### src/rtl/teclado_cajero_defs.vh
// Shared constants for the ATM keypad: state codes, special key codes and the amount digit limit.
`ifndef TECLADO_CAJERO_DEFS_VH
`define TECLADO_CAJERO_DEFS_VH

localparam logic [2:0] ST_IDLE      = 3'd0;
localparam logic [2:0] ST_PIN       = 3'd1;
localparam logic [2:0] ST_TIPO      = 3'd2;
localparam logic [2:0] ST_MONTO     = 3'd3;
localparam logic [2:0] ST_FIN       = 3'd4;
localparam logic [2:0] ST_BLOQUEADO = 3'd5;

localparam logic [3:0] TECLA_DEPOSITO = 4'h1;
localparam logic [3:0] TECLA_RETIRO   = 4'h2;
localparam logic [3:0] TECLA_ENTER    = 4'hA;
localparam logic [3:0] TECLA_BORRAR   = 4'hB;
localparam logic [3:0] TECLA_CANCELAR = 4'hC;

// 9 digits caps the amount at 999999999
localparam int unsigned MONTO_MAX_DIGITOS = 9;

`endif

### src/rtl/teclado_cajero_pkg.sv
// Types and helpers shared by the keypad controller; constants come from teclado_cajero_defs.vh.
package teclado_cajero_pkg;
`include "teclado_cajero_defs.vh"

  typedef enum logic [2:0] {
    E_IDLE      = ST_IDLE,
    E_PIN       = ST_PIN,
    E_TIPO      = ST_TIPO,
    E_MONTO     = ST_MONTO,
    E_FIN       = ST_FIN,
    E_BLOQUEADO = ST_BLOQUEADO
  } estado_t;

  function automatic logic es_digito(input logic [3:0] t);
    return t <= 4'd9;
  endfunction
endpackage

### src/rtl/teclado_cajero_if.sv
// Keypad/cajero signal bundle; master drives card, keys and cajero status, slave is the keypad controller.
interface teclado_cajero_if;
  logic        tarjeta_recibida;
  logic        tecla_valida;
  logic [3:0]  tecla;
  logic        pin_incorrecto;
  logic        bloqueo;
  logic [3:0]  digito;
  logic        digito_stb;
  logic        tipo_transaccion;
  logic [31:0] monto;
  logic        monto_stb;
  logic [2:0]  estado;

  modport master (
    output tarjeta_recibida, tecla_valida, tecla, pin_incorrecto, bloqueo,
    input  digito, digito_stb, tipo_transaccion, monto, monto_stb, estado
  );

  modport slave (
    input  tarjeta_recibida, tecla_valida, tecla, pin_incorrecto, bloqueo,
    output digito, digito_stb, tipo_transaccion, monto, monto_stb, estado
  );
endinterface

### src/rtl/teclado_cajero_acumulador.sv
// acumulador_decimal: acc <= acc*10 + digito on load, one cycle; clear wins over load.
// TECLADO_LIMITE_MONTO_EN: loads beyond MONTO_MAX_DIGITOS digits are dropped until clear.
module acumulador_decimal
  import teclado_cajero_pkg::*;
(
  input  logic        clk,
  input  logic        rst,
  input  logic        clear,
  input  logic        load,
  input  logic [3:0]  digito,
  output logic [31:0] acc
);
  logic [31:0] acc_sig;

  // x10 as x8 + x2, truncated to 32 bits
  assign acc_sig = (acc << 3) + (acc << 1) + {28'd0, digito};

`ifdef TECLADO_LIMITE_MONTO_EN
  logic [3:0] n_dig;
  logic       lleno;

  assign lleno = (n_dig >= 4'(MONTO_MAX_DIGITOS));

  always_ff @(posedge clk) begin
    if (rst || clear) begin
      acc   <= '0;
      n_dig <= '0;
    end else if (load && !lleno) begin
      acc   <= acc_sig;
      n_dig <= n_dig + 4'd1;
    end
  end
`else
  always_ff @(posedge clk) begin
    if (rst || clear) acc <= '0;
    else if (load)    acc <= acc_sig;
  end
`endif
endmodule

### src/rtl/teclado_cajero.sv
// ATM keypad controller: PIN digits and amount forwarded as strobes one cycle after the key; no backpressure.
// Optional amount digit limit via TECLADO_LIMITE_MONTO_EN (see acumulador_decimal).
module teclado_cajero
  import teclado_cajero_pkg::*;
(
  input logic             clk,
  input logic             rst,
  teclado_cajero_if.slave bus
);
  estado_t     estado_q, estado_n;
  logic [1:0]  cnt_q;
  logic [31:0] acc;
  logic        tecla_ok, es_dig, activo, cancelar;
  logic        dig_ev, tipo_ev, monto_ev, acc_load, acc_clear;

  assign tecla_ok = bus.tecla_valida;
  assign es_dig   = es_digito(bus.tecla);
  assign activo   = bus.tarjeta_recibida && !bus.bloqueo;
  assign cancelar = tecla_ok && (bus.tecla == TECLA_CANCELAR) &&
                    (estado_q != E_FIN) && (estado_q != E_BLOQUEADO);
  assign bus.estado = estado_q;

  always_ff @(posedge clk) begin
    if (rst) begin
      estado_q             <= E_IDLE;
      cnt_q                <= '0;
      bus.digito           <= '0;
      bus.digito_stb       <= 1'b0;
      bus.monto            <= '0;
      bus.monto_stb        <= 1'b0;
      bus.tipo_transaccion <= 1'b0;
    end else begin
      estado_q       <= estado_n;
      cnt_q          <= (estado_q != E_PIN) ? 2'd0 : cnt_q + {1'b0, dig_ev};
      bus.digito_stb <= dig_ev;
      bus.monto_stb  <= monto_ev;
      if (dig_ev)   bus.digito           <= bus.tecla;
      if (monto_ev) bus.monto            <= acc;
      if (tipo_ev)  bus.tipo_transaccion <= (bus.tecla == TECLA_RETIRO);
    end
  end

  always_comb begin
    estado_n = estado_q;
    if (!bus.tarjeta_recibida)  estado_n = E_IDLE;
    else if (bus.bloqueo)       estado_n = E_BLOQUEADO;
    else if (cancelar)          estado_n = E_FIN;
    else begin
      case (estado_q)
        E_IDLE:  estado_n = E_PIN;
        E_PIN:   if (dig_ev && cnt_q == 2'd3) estado_n = E_TIPO;
        E_TIPO: begin
          if (bus.pin_incorrecto) estado_n = E_PIN;
          else if (tipo_ev)       estado_n = E_MONTO;
        end
        E_MONTO: begin
          if (bus.pin_incorrecto) estado_n = E_PIN;
          else if (monto_ev)      estado_n = E_FIN;
        end
        default: estado_n = estado_q;
      endcase
    end
  end

  // Higher-priority events (card out, block, cancel, wrong PIN) suppress every key action
  always_comb begin
    dig_ev    = 1'b0;
    tipo_ev   = 1'b0;
    monto_ev  = 1'b0;
    acc_load  = 1'b0;
    acc_clear = (estado_q != E_MONTO);
    if (activo && !cancelar && tecla_ok) begin
      dig_ev = (estado_q == E_PIN) && es_dig;
      if (!bus.pin_incorrecto) begin
        tipo_ev  = (estado_q == E_TIPO) &&
                   ((bus.tecla == TECLA_DEPOSITO) || (bus.tecla == TECLA_RETIRO));
        monto_ev = (estado_q == E_MONTO) && (bus.tecla == TECLA_ENTER);
        acc_load = (estado_q == E_MONTO) && es_dig;
        if ((estado_q == E_MONTO) && (bus.tecla == TECLA_BORRAR)) acc_clear = 1'b1;
      end
    end
  end

  acumulador_decimal u_acc (
    .clk    (clk),
    .rst    (rst),
    .clear  (acc_clear),
    .load   (acc_load),
    .digito (bus.tecla),
    .acc    (acc)
  );
endmodule

### src/flat_wrapper.sv
// flat-port wrapper written by rule: the top's interface ports become plain ports
module teclado_cajero_flat import teclado_cajero_pkg::*;
  (clk, rst, bus_tarjeta_recibida, bus_tecla_valida, bus_tecla, bus_pin_incorrecto, bus_bloqueo, bus_digito, bus_digito_stb, bus_tipo_transaccion, bus_monto, bus_monto_stb, bus_estado);
  teclado_cajero_if bus_i ();
  input logic clk;
  input logic rst;
  input wire logic [$bits(bus_i.tarjeta_recibida)-1:0] bus_tarjeta_recibida;
  input wire logic [$bits(bus_i.tecla_valida)-1:0] bus_tecla_valida;
  input wire logic [$bits(bus_i.tecla)-1:0] bus_tecla;
  input wire logic [$bits(bus_i.pin_incorrecto)-1:0] bus_pin_incorrecto;
  input wire logic [$bits(bus_i.bloqueo)-1:0] bus_bloqueo;
  output wire logic [$bits(bus_i.digito)-1:0] bus_digito;
  output wire logic [$bits(bus_i.digito_stb)-1:0] bus_digito_stb;
  output wire logic [$bits(bus_i.tipo_transaccion)-1:0] bus_tipo_transaccion;
  output wire logic [$bits(bus_i.monto)-1:0] bus_monto;
  output wire logic [$bits(bus_i.monto_stb)-1:0] bus_monto_stb;
  output wire logic [$bits(bus_i.estado)-1:0] bus_estado;
  assign bus_i.tarjeta_recibida = bus_tarjeta_recibida;
  assign bus_i.tecla_valida = bus_tecla_valida;
  assign bus_i.tecla = bus_tecla;
  assign bus_i.pin_incorrecto = bus_pin_incorrecto;
  assign bus_i.bloqueo = bus_bloqueo;
  assign bus_digito = bus_i.digito;
  assign bus_digito_stb = bus_i.digito_stb;
  assign bus_tipo_transaccion = bus_i.tipo_transaccion;
  assign bus_monto = bus_i.monto;
  assign bus_monto_stb = bus_i.monto_stb;
  assign bus_estado = bus_i.estado;
  teclado_cajero u_core (.clk(clk), .rst(rst), .bus(bus_i));
endmodule
### config.mk
export PLATFORM = ihp-sg13g2
export DESIGN_NAME = teclado_cajero_flat
export DESIGN_NICKNAME = d
export VERILOG_FILES = /design/src/rtl/teclado_cajero_pkg.sv /design/src/rtl/teclado_cajero_if.sv /design/src/rtl/teclado_cajero_acumulador.sv /design/src/rtl/teclado_cajero.sv /design/src/flat_wrapper.sv
export VERILOG_INCLUDE_DIRS = /design/src /design/src/rtl
export SDC_FILE = /design/constraint.sdc
export NUM_CORES = 1
export LEC_CHECK = 0
export BUFFER_PORTS_ARGS = -buffer_cell sg13g2_buf_2
export CAP_MARGIN = 20
export CORE_UTILIZATION = 55
export DETAILED_ROUTE_END_ITERATION = 12
export PLACE_DENSITY = 0.85
export SYNTH_ARGS = -nofsm -noshare
export SYNTH_HDL_FRONTEND = slang
export SYNTH_SLANG_ARGS = --single-unit
export TNS_END_PERCENT = 1
### constraint.sdc
create_clock -name clk -period 3.11 [get_ports clk]
set_clock_uncertainty 0.15 [all_clocks]
set_input_delay 0.1555 -clock clk [delete_from_list [all_inputs] [get_ports clk]]
set_output_delay 0.1555 -clock clk [all_outputs]
set_load 0.05 [all_outputs]
# Word-level counts from Yosys, hierarchy flattened
# Cells that the tools add are included.
[totals]
reg_bits = 76
in_bits = 10
output_inout_bits = 42
word_cells = 75
[classes]
addsub = 3
order_cmp = 1
eq_ne = 19
muxes = 18
n_bitwise = 1
n_reduce_logical = 24
[op_table]
columns = ["cell", "count"]
rows = [
  ["$add A32 B32 Y32", 1],
  ["$add A32 B4 Y32", 1],
  ["$mux W3", 7],
  ["$eq A4 B4 Y1 const B", 3],
  ["$logic_and A1 B1 Y1", 12],
  ["$pmux W3 S4", 1],
  ["$mux W1", 10],
  ["$ne A5 B3 Y1 const B", 2],
  ["$ne A3 B2 Y1 const B", 3],
  ["$reduce_and A4 Y1", 2],
  ["$eq A3 B2 Y1 const B", 2],
  ["$ne A3 B3 Y1 const B", 2],
  ["$reduce_bool A6 Y1", 1],
  ["$eq A4 B1 Y1 const B", 1],
  ["$eq A4 B2 Y1 const B", 1],
  ["$le A4 B4 Y1 const B", 1],
  ["$ne A4 B2 Y1 const B", 1],
  ["$reduce_bool A4 Y1", 1],
  ["$reduce_or A2 Y1", 2],
  ["$reduce_or A4 Y1", 1],
  ["$eq A3 B1 Y1 const B", 1],
  ["$logic_not A3 Y1", 1],
  ["$ne A3 B1 Y1 const B", 1],
  ["$add A2 B1 Y2", 1],
  ["other kinds (5)", 7],
]

# Logic depth before layout (Yosys ltp)
# Gate-level depths: netlist of the first run.
[logic_depth]
ltp_word = 13
depth_mapped = 16

# Hierarchy
# From an unflattened synthesis of the first run, not the netlist that was laid out.
[hier_totals]
cells_unflattened = 986
area_unflattened_um2 = 12769.2
[by_module_without_submodules]
columns = ["module", "instances", "cells_each", "area_each_um2"]
rows = [
  ["acumulador_decimal", 1, 762, 8668.7],
  ["teclado_cajero", 1, 224, 4100.5],
]

# Worst setup path after synthesis of the first run
# Ideal clock, no wire load.
[synth_timing]
path_kind = "register to register"
start = "reg u_core.u_acc.acc[11]"
end = "reg u_core.u_acc.acc[30]"
setup_time_ns = 0.124
arrival_time_ns = 2.042
required_ns = 2.836
path_slack_ns = 0.794
path_stages_with_launch = 14
path_buffers = 1
path_cell_list = "dfrbpq_1 -> buf_16 -> xor2_1 -> and3_1 -> o21ai_1 -> a221oi_1 -> nor2_1 -> a221oi_1 -> a21oi_2 -> o21ai_1 -> a21o_2 -> a21o_2 -> a221oi_1 -> or4_1"
[synth_via]
elab_chain_len = 2
[synth_lines]
columns = ["item", "line_no", "rtl"]
rows = [
  ["from (decl)", "teclado_cajero_acumulador.sv:11", "output logic [31:0] acc"],
  ["from (signal assigned)", "teclado_cajero_acumulador.sv:36", "else if (load) acc <= acc_sig;"],
  ["$add A32 B32 Y32", "teclado_cajero_acumulador.sv:16", "assign acc_sig = (acc << 3) + (acc << 1) + {28'd0, digito};"],
  ["$add A32 B4 Y32", "teclado_cajero_acumulador.sv:16", ""],
]
# Every way passes these cells.
# A chain may end at the register's enable or synchronous reset.

# Final worst setup path of the first run
[layout_timing]
start = "reg u_core.u_acc.acc[6]"
end = "reg u_core.u_acc.acc[30]"
# Same word-level chain as after synthesis.

==> flow_summary_export.csv, run 1 <==
group,metric,value,unit
timing,drv_fanout,1,
critical_path,cp_max_fo,8,
timing,rsz0062_at_grt,"false",
yosys,avgSynthCellArea,12.5,sq um
timing,period_needed,2670,ps
floorplan,die_x,183,um
placement,gp_congestion,0.500,
layout,drive_gt1_share,6.77,%
floorplan,rows,38,
clock_tree,cts_tree,"built",
yosys,synth_most_common_cell,"nand2_1",
floorplan,pin_count,52,
critical_path,worstSetupPathType,"register to register",
yosys,ys_top_cells_by_area,"dfrbpq_1 31%, nand2_1 11%, a21oi_1 8.5%",
floorplan,initial_core_util,56.8,%
routing,wl_metal4,1200,um
run_status,violations,"fanout limit",
routing,drc,0,
global_routing,grt_pass1_wl,38200,um
timing,fmax,0.375,GHz
timing,finalSetupTns,0,ps
layout,final_util,64.8,%
power,p_leak,534,nW
yosys,ys_ff_latch,76,
yosys,synth_top_area_share,31.1,%
yosys,synth_area,12000,sq um
yosys,synth-compound-area-share,19.5,%
floorplan,taps,0,
critical_path,cp-start-kind,"register",
yosys,seq_area_frac_synth,31.1,%
routing,wl,23300,um
clock_tree,cts.sinks,76,
yosys,synth_comb_area_leader,"simple AND/OR/NAND/NOR gates",
global_routing,grt_pass1_vias,6356,
floorplan,die_h,183,um
timing,fin_ws,442,ps
clock_tree,ctsResizeCount,0,
global_routing,grt_max_degree,17,
global_routing,antenna_found_initial,0,
run,maxCapViolations,0,
clock_tree,root_buffer,"buf_8",
timing,holdWs,58.5,ps
routing,postRouteAntennaNets,0,
floorplan,die-area,33300,sq um
routing,via_count,6711,
yosys,synth-simple-area-share,29.6,%
yosys,synthCells,958,
clock_tree,clk_pin_slew_worst_paths,30,ps
critical_path,cp.required,3140,ps
timing,worst_pin_slew,423,ps
power,power_density,182,nW/um^2
yosys,synth-xor-area-share,10.2,%
routing,dr.pass1.iters,5,
clock_tree,clk_path_buf_depth,2,
yosys,yosys-top-cells-count,"177 x nand2_1, 112 x a21oi_1, 87 x o21ai_1",
critical_path,endpoint_kind,"register",
timing,max-slew-margin-rel,83.1,%
routing,wl_metal3,9570,um
clock_tree,cts_max_level,4,
placement,io_buffer_count,51,
yosys,yosys_warnings,1,
yosys,synthDistinctLibCells,36,
clock_tree,cts_setup_buffers,0,
layout,fillCellCount,1102,
min_path,hold_class,"input port to register",
placement,place_inst,1081,
yosys,synthMuxAreaShare,0.909,%
layout,nets,1116,
timing,drv_slew,0,
placement,pre_cts_slack,472,ps
routing,drt-wirelength-per-cell,21.0,um
clock_tree,holdBufCountCts,6,
run_status,status,"finished, violations left",
clock_tree,cts-buffers-inserted,17,
routing,first_iter_violations,503,
layout,n_antenna_cell,0,
layout,area_growth,14.1,%
floorplan,coreArea,21100,sq um
yosys,yosysTopAreaCell,"dfrbpq_1",
timing,period_share,85.8,%
clock_tree,clkLatencyLatePin,300,ps
routing,viasPerCell,6.06,
layout,fin_cells,1108,
global_routing,groute.usage.overall,9.54,%
global_routing,grt-ovfl-total,0,
yosys,synth_ff_type,"dfrbpq_1",
power,ir_drop,5.35,mV
critical_path,crit_arrival,2700,ps
routing,metal2_length,12500,um
placement,dp_hpwl,18100,um
timing,setup_viol,0,
timing,hold_violations,0,
routing,top_layer_used,"Metal4",
==> cells by family (layout without fill, tap and decap cells) <==
logic type      after synthesis  count (layout)
compound gates              242             242
xor+xnor                     84              84
buf+inv                     128             203
flops                        76              76
mux                           6               6
other cells                   1              76
simple gates                421             421
==> per-layer routing <==
layer	global-route usage, %	vias to the layer above
Metal4	0.148	0
Metal1	-	3480
Metal3	13.6	232
Metal2	25.9	2999
Metal5	0	-
==> final timing paths <==
check	startpoint	endpoint	slack [ps]	cells after the start
max	u_core.u_acc.acc[6]	u_core.u_acc.acc[30]	440	13
min	bus_tecla_valida	u_core.bus.digito_stb	60	4
max reg2reg	u_core.u_acc.acc[6]	u_core.u_acc.acc[30]	440	13
min reg2reg	u_core.bus.monto[19]	u_core.bus.monto[19]	140	2
==> layout by cell type (no fill, tap or decap), types with 5 or more instances in the layout <==
| master | count |
|---|---|
| and3_1 | 6 |
| buf_2 | 52 |
| nand4_1 | 9 |
| mux2_1 | 6 |
| nand3b_1 | 9 |
| dlygate4sd3_1 | 6 |
| or3_1 | 9 |
| dfrbpq_1 | 76 |
| nand3_1 | 19 |
| a21oi_1 | 112 |
| a22oi_1 | 20 |
| xnor2_1 | 54 |
| xor2_1 | 30 |
| nand2_1 | 177 |
| or4_1 | 5 |
| tiehi | 76 |
| buf_16 | 16 |
| a221oi_1 | 10 |
| and2_1 | 17 |
| nor3_1 | 26 |
| inv_1 | 38 |
| o21ai_1 | 87 |
| a21o_1 | 10 |
| nor2b_1 | 16 |
| nor2_1 | 75 |
| nand2b_1 | 25 |
| or2_1 | 14 |
| buf_1 | 90 |
| nor4_1 | 7 |
==> report_power, final <==
group | total, W | internal, W | switching, W
clock | 0.00111 | 0.000773 | 0.000335
sequential | 0.00133 | 0.00133 | 0.00000167
combinational | 0.0000462 | 0.0000141 | 0.0000320
total | 0.00248 | 0.00211 | 0.000369
==> critical path, stage by stage (launching register included) <==
cell and delay (ps):
dfrbpq_1 220, buf_1 160, nand2b_1 160, o21ai_1 120, a21oi_1 140, a221oi_1 270
nor2_1 70, a221oi_1 340, a21oi_2 120, o21ai_1 220, a21o_2 190, a21o_2 110
a221oi_1 70, or4_1 210
==> layout make-up <==
class                           count  area, sq um  area share, %
Tie cell                           76          552           4.04
Timing Repair Buffer              148         1220           8.95
Clock inverter                      4         21.8          0.159
Clock buffer                       17          749           5.48
Inverter                           34          185           1.35
Sequential cell                    76         3720           27.2
Multi-Input combinational cell    753         7220           52.8
==> metrics by stage <==
stage          instance area, sq um  power, W
6_report                      13700   0.00248
5_1_grt                       13700   0.00255
4_1_cts                       13700   0.00250
3_5_place_dp                  12800   0.00138
3_3_place_gp                  12800   0.00138
2_1_floorplan                 12500   0.00137
==> state kept, by name, summed over array words and instances (netlist names) <==
register / count
u_core.bus.monto: 32
u_core.u_acc.acc: 32
u_core.bus.digito: 4
u_core.bus.estado: 3
u_core.cnt_q: 2
u_core.bus.digito_stb: 1
u_core.bus.monto_stb: 1
u_core.bus.tipo_transaccion: 1
(Power assumes the default switching activity.)
==> run 2: changes to the inputs <==
--- a/config.mk
+++ b/config.mk
@@ -6,11 +6,12 @@
 export SDC_FILE = /design/constraint.sdc
 export NUM_CORES = 1
 export LEC_CHECK = 0
+export ABC_AREA = 1
 export BUFFER_PORTS_ARGS = -buffer_cell sg13g2_buf_2
 export CAP_MARGIN = 20
 export CORE_UTILIZATION = 55
 export DETAILED_ROUTE_END_ITERATION = 12
-export PLACE_DENSITY = 0.85
+export PLACE_DENSITY = 0.87
 export SYNTH_ARGS = -nofsm -noshare
 export SYNTH_HDL_FRONTEND = slang
 export SYNTH_SLANG_ARGS = --single-unit
==> flow_summary_export.csv, run 2 <==
group,metric,value,unit
run_status,status,"finished, violations left",
run_status,violations,"fanout limit",
yosys,yosysTopAreaCell,"dfrbpq_1",
run,maxCapViolations,0,
layout,final_area,10400,sq um
global_routing,groute.usage.overall,8.47,%
floorplan,die_h,163,um
timing,setup_viol,0,
global_routing,grt_pass1_vias,4353,
timing,fin_ws,324,ps
timing,rsz0062_at_grt,"false",
floorplan,initial_core_util,56.8,%
global_routing,antenna_found_initial,0,
power,p_leak,399,nW
yosys,avgSynthCellArea,13.9,sq um
critical_path,endpoint_kind,"register",
floorplan,coreArea,15900,sq um
clock_tree,cts-buffers-inserted,17,
placement,placed_area,9820,sq um
clock_tree,cts.sinks,76,
layout,fillCellCount,801,
placement,dp_hpwl,12400,um
critical_path,cp.required,3160,ps
routing,postRouteAntennaNets,0,
clock_tree,cts_tree,"built",
floorplan,taps,0,
power,power_density,195,nW/um^2
layout,seq_area,3720,sq um
critical_path,cp-start-kind,"input port",
yosys,synth_area,9040,sq um
yosys,yosys_warnings,1,
layout,reg_top3,"u_core.bus.monto: 32 flops, u_core.u_acc.acc: 32 flops, u_core.bus.digito: 4 flops",
placement,pre_cts_slack,504,ps
yosys,synth_top_area_share,41.2,%
timing,drv_fanout,1,
floorplan,pin_count,52,
clock_tree,clk_path_buf_depth,2,
timing,hold_violations,0,
layout,multiInputGateArea,4450,sq um
floorplan,die_x,163,um
critical_path,r2r_start,"u_core.bus.estado[1]",
layout,nets,799,
timing,drv_slew,0,
power,ir_drop,4.31,mV
min_path,hold_class,"register to register",
yosys,yosys-top-cells-count,"95 x a21oi_1, 80 x o21ai_1, 76 x dfrbpq_1",
critical_path,worstSetupPathType,"input port to register",
critical_path,crit_arrival,2840,ps
yosys,synthCells,651,
routing,drt-wirelength-per-cell,20.1,um
timing,max-slew-margin-rel,83.9,%
layout,drive_gt1_share,14.7,%
clock_tree,cts_setup_buffers,0,
timing,period_share,89.6,%
floorplan,die-area,26600,sq um
yosys,synth_ff_type,"dfrbpq_1",
critical_path,crit_start,"bus_tecla[2]",
layout,final_common_cell,"a21oi_1",
clock_tree,ctsResizeCount,0,
floorplan,rows,33,
power,power,0.00203,W
routing,first_iter_violations,286,
critical_path,r2r_cells,16,
global_routing,grt_pass1_wl,26400,um
routing,wl,15900,um
clock_tree,cts_max_level,4,
yosys,ys_top_cells_by_area,"dfrbpq_1 41%, a21oi_1 9.5%, o21ai_1 8.0%",
timing,period_needed,2790,ps
clock_tree,root_buffer,"buf_4",
routing,drc,0,
critical_path,cp_max_fo,8,
clock_tree,clkLatencyLatePin,340,ps
global_routing,grt-ovfl-total,0,
min_path,min_path_cells,2,
placement,io_buffer_count,51,
yosys,seq_area_frac_synth,41.2,%
min_path,hp-start,"u_core.bus.tipo_transaccion",
clock_tree,clk_pin_slew_worst_paths,30,ps
layout,area_growth,15.4,%
yosys,synthDistinctLibCells,28,
global_routing,grt_max_degree,17,
timing,fmax,0.359,GHz
timing,worst_pin_slew,404,ps
clock_tree,holdBufCountCts,12,
placement,gp_congestion,0.481,
yosys,synth_most_common_cell,"a21oi_1",
yosys,ys_ff_latch,76,
layout,n_antenna_cell,0,
timing,finalSetupTns,0,ps
routing,via_count,4480,
layout,mostFrequentLayoutCells,"95 x a21oi_1, 80 x o21ai_1, 76 x dfrbpq_1, 76 x tiehi, 74 x inv_1",
routing,dr.pass1.iters,5,
routing,viasPerCell,5.66,
[run 2: changes by cell type after synthesis, sizes merged, moves of 20 or more]
cell	before	now
nand2b	25	5
nand2	177	99
nor3	27	6
buf	94	48
a22oi	20	0
nor2	76	49
inv	34	72
[run 2: cell type report]
type,instances,area share (%)
clock inverter,4,0.209
multi-input combinational,454,42.7
timing repair buffer,92,8.57
tie,76,5.29
inverter,72,3.83
clock buffer,17,3.76
sequential,76,35.7
[run 2: path summary, 6_finish.rpt]
kind,to,slack (ps)
setup reg to reg,u_core.bus.monto[19],340
hold / removal,u_core.bus.tipo_transaccion,140
setup / recovery,u_core.bus.monto[19],320
hold reg to reg,u_core.bus.tipo_transaccion,140
[run 2: worst max-delay path, cell delays in order]
cell	delay, ps
dlygate4sd3_1	360
buf_2	110
inv_1	60
a21oi_1	40
nor2b_1	90
nor2_1	90
inv_1	70
nor2_1	100
nand2_1	100
nor4_1	180
dlygate4sd3_1	440
nand2_1	100
nor2_1	350
buf_8	180
buf_4	110
buf_1	140
o21ai_1	90
a21oi_1	80
[run 2: power by group]
group,internal (W),switching (W),total [W]
logic,0.0000186,0.0000366,0.0000553
clock network,0.000391,0.000260,0.000652
registers,0.00132,0.00000160,0.00133
total,0.00173,0.000298,0.00203
[run 2: cells by family (layout without fill, tap and decap cells)]
group	Yosys count	in the layout	share of synthesized area (%)
xor+xnor	78	78	12.5
flops	76	76	41.2
buf+inv	120	185	9.49
other cells	1	76	0.0803
simple gates	198	198	18.7
compound gates	178	178	18.0
[run 2: metrics by stage]
step / hold slack [ps] / util [%] / std cells
2_1_floorplan: 63.6 / - / 726
3_3_place_gp: 126 / 61.7 / 758
3_5_place_dp: 136 / 61.7 / 758
4_1_cts: 146 / 65.5 / 791
5_1_grt: 167 / 65.5 / 791
6_report: 145 / 65.5 / 791
[run 2: metal layers]
| metal | up-vias | routed length, um | GRT usage, % |
|---|---|---|---|
| Metal3 | 178 | 6750 | 12.5 |
| Metal4 | 2 | 832 | 0.241 |
| Metal5 | - | 10 | 0 |
| Metal2 | 1954 | 8330 | 22.3 |
| Metal1 | 2346 | - | - |
==> run 3: changes to the inputs <==
--- a/config.mk
+++ b/config.mk
@@ -9,9 +9,11 @@
 export ABC_AREA = 1
 export BUFFER_PORTS_ARGS = -buffer_cell sg13g2_buf_2
 export CAP_MARGIN = 20
+export CORE_MARGIN = 18
 export CORE_UTILIZATION = 55
 export DETAILED_ROUTE_END_ITERATION = 12
 export PLACE_DENSITY = 0.87
+export REMOVE_ABC_BUFFERS = 1
 export SYNTH_ARGS = -nofsm -noshare
 export SYNTH_HDL_FRONTEND = slang
 export SYNTH_SLANG_ARGS = --single-unit
==> flow_summary_export.csv, run 3 (synthesized netlist as in run 2, its figures left out) <==
group,metric,value,unit
clock_tree,root_buffer,"buf_4",
layout,n_antenna_cell,0,
layout,drive_gt1_share,14.6,%
layout,reg_top3,"u_core.bus.monto: 32 flops, u_core.u_acc.acc: 32 flops, u_core.bus.digito: 4 flops",
timing,finalSetupTns,0,ps
critical_path,endpoint_kind,"register",
critical_path,crit_arrival,2730,ps
floorplan,rows,33,
layout,final_common_cell,"a21oi_1",
routing,viasPerCell,5.72,
critical_path,cp.required,3180,ps
placement,dp_hpwl,12500,um
placement,placed_area,9850,sq um
global_routing,grt_pass1_vias,4498,
clock_tree,clk_pin_slew_worst_paths,40,ps
power,power,0.00203,W
routing,postRouteAntennaNets,0,
floorplan,pin_count,52,
global_routing,grt_max_degree,17,
critical_path,cp_max_fo,6,
routing,wl,16100,um
layout,mostFrequentLayoutCells,"95 x a21oi_1, 80 x o21ai_1, 76 x dfrbpq_1, 76 x tiehi, 74 x inv_1",
global_routing,antenna_found_initial,0,
critical_path,worstSetupPathType,"input port to register",
routing,dr.pass1.iters,4,
floorplan,die-area,27000,sq um
power,power_density,194,nW/um^2
layout,final_util,65.7,%
critical_path,cp-start-kind,"input port",
global_routing,groute.usage.overall,8.62,%
timing,hold_violations,0,
floorplan,die_x,164,um
timing,rsz0062_at_grt,"false",
routing,first_iter_violations,311,
timing,fmax,0.376,GHz
power,ir_drop,2.54,mV
timing,setup_viol,0,
routing,via_count,4532,
clock_tree,cts_max_level,4,
min_path,hold_class,"register to register",
placement,gp_congestion,0.468,
critical_path,cpPeakStageDelay,360,ps
placement,io_buffer_count,51,
clock_tree,cts.sinks,76,
floorplan,die_h,164,um
critical_path,cp_common_cell,"nand2_2",
timing,period_needed,2660,ps
timing,drv_fanout,1,
clock_tree,clk_path_buf_depth,2,
clock_tree,cts-buffers-inserted,17,
timing,period_share,85.5,%
layout,area_growth,15.7,%
run,maxCapViolations,0,
critical_path,critPathSlowestCell,"dlygate4sd3_1",
routing,drc,0,
run_status,status,"finished, violations left",
floorplan,initial_core_util,56.8,%
timing,max-slew-margin-rel,83.8,%
layout,nets,800,
timing,drv_slew,0,
floorplan,coreArea,15900,sq um
global_routing,grt-ovfl-total,0,
clock_tree,cts_tree,"built",
global_routing,grt_pass1_wl,27100,um
layout,final_area,10500,sq um
layout,fillCellCount,802,
routing,drt-wirelength-per-cell,20.3,um
floorplan,taps,0,
timing,worst_pin_slew,405,ps
clock_tree,clkLatencyLatePin,330,ps
power,p_leak,398,nW
run_status,violations,"fanout limit",
[run 3: worst paths after layout]
| path | cells after the start | start | to | slack (ps) |
|---|---|---|---|---|
| setup / recovery | 32 | bus_tecla[1] | u_core.u_acc.acc[30] | 450 |
| hold / removal | 2 | u_core.u_acc.acc[31] | u_core.bus.monto[31] | 150 |
| hold reg to reg | 2 | u_core.u_acc.acc[31] | u_core.bus.monto[31] | 150 |
| setup reg to reg | 30 | u_core.u_acc.acc[0] | u_core.u_acc.acc[30] | 460 |
[run 3: power breakdown]
part / total (W) / internal [W] / switching (W)
logic: 0.0000565 / 0.0000189 / 0.0000375
clock network: 0.000649 / 0.000391 / 0.000258
registers: 0.00133 / 0.00132 / 0.00000150
[run 3: worst max-delay path: cells and delay by family]
kind                   cells  cell delay, ps
AOI/OAI and AO/OA          1             170
and+or+nand+nor           29            1960
buffers and inverters      2             480
[run 3: per-stage QoR]
stage | hold slack (ps) | cells | setup WS (ps)
after floorplan | 63.6 | 678 | 205
after global placement | 130 | 759 | 672
after detailed placement | 138 | 759 | 502
after CTS | 158 | 792 | 481
after global routing | 182 | 792 | 256
final | 152 | 792 | 452
[run 3: metal layers]
layer / routed length (um) / GRT usage (%) / share of wire (%) / vias up
Metal1: - / - / - / 2346
Metal2: 8920 / 23.6 / 56 / 2012
Metal3: 6240 / 11.8 / 39 / 174
Metal4: 892 / 0.411 / 5.6 / 0
Metal5: 0 / 0 / 0 / -
[run 3: area by class of cell]
cell class | instances | area (sq um) | area share [%]
flip-flops and latches | 76 | 3720 | 35.6
clock buffers | 17 | 392 | 3.75
tie cells | 76 | 552 | 5.28
inverters | 72 | 399 | 3.82
clock inverters | 4 | 21.8 | 0.208
multi-input cells | 454 | 4450 | 42.6
repair buffers | 93 | 916 | 8.76
[run 3: what timing repair did]
action                                  CTS  global route
resized for setup                         0             0
hold buffers                             12             0
endpoints found under the hold margin    14             0
setup buffers                             0             0
endpoints found under the setup margin    0             0
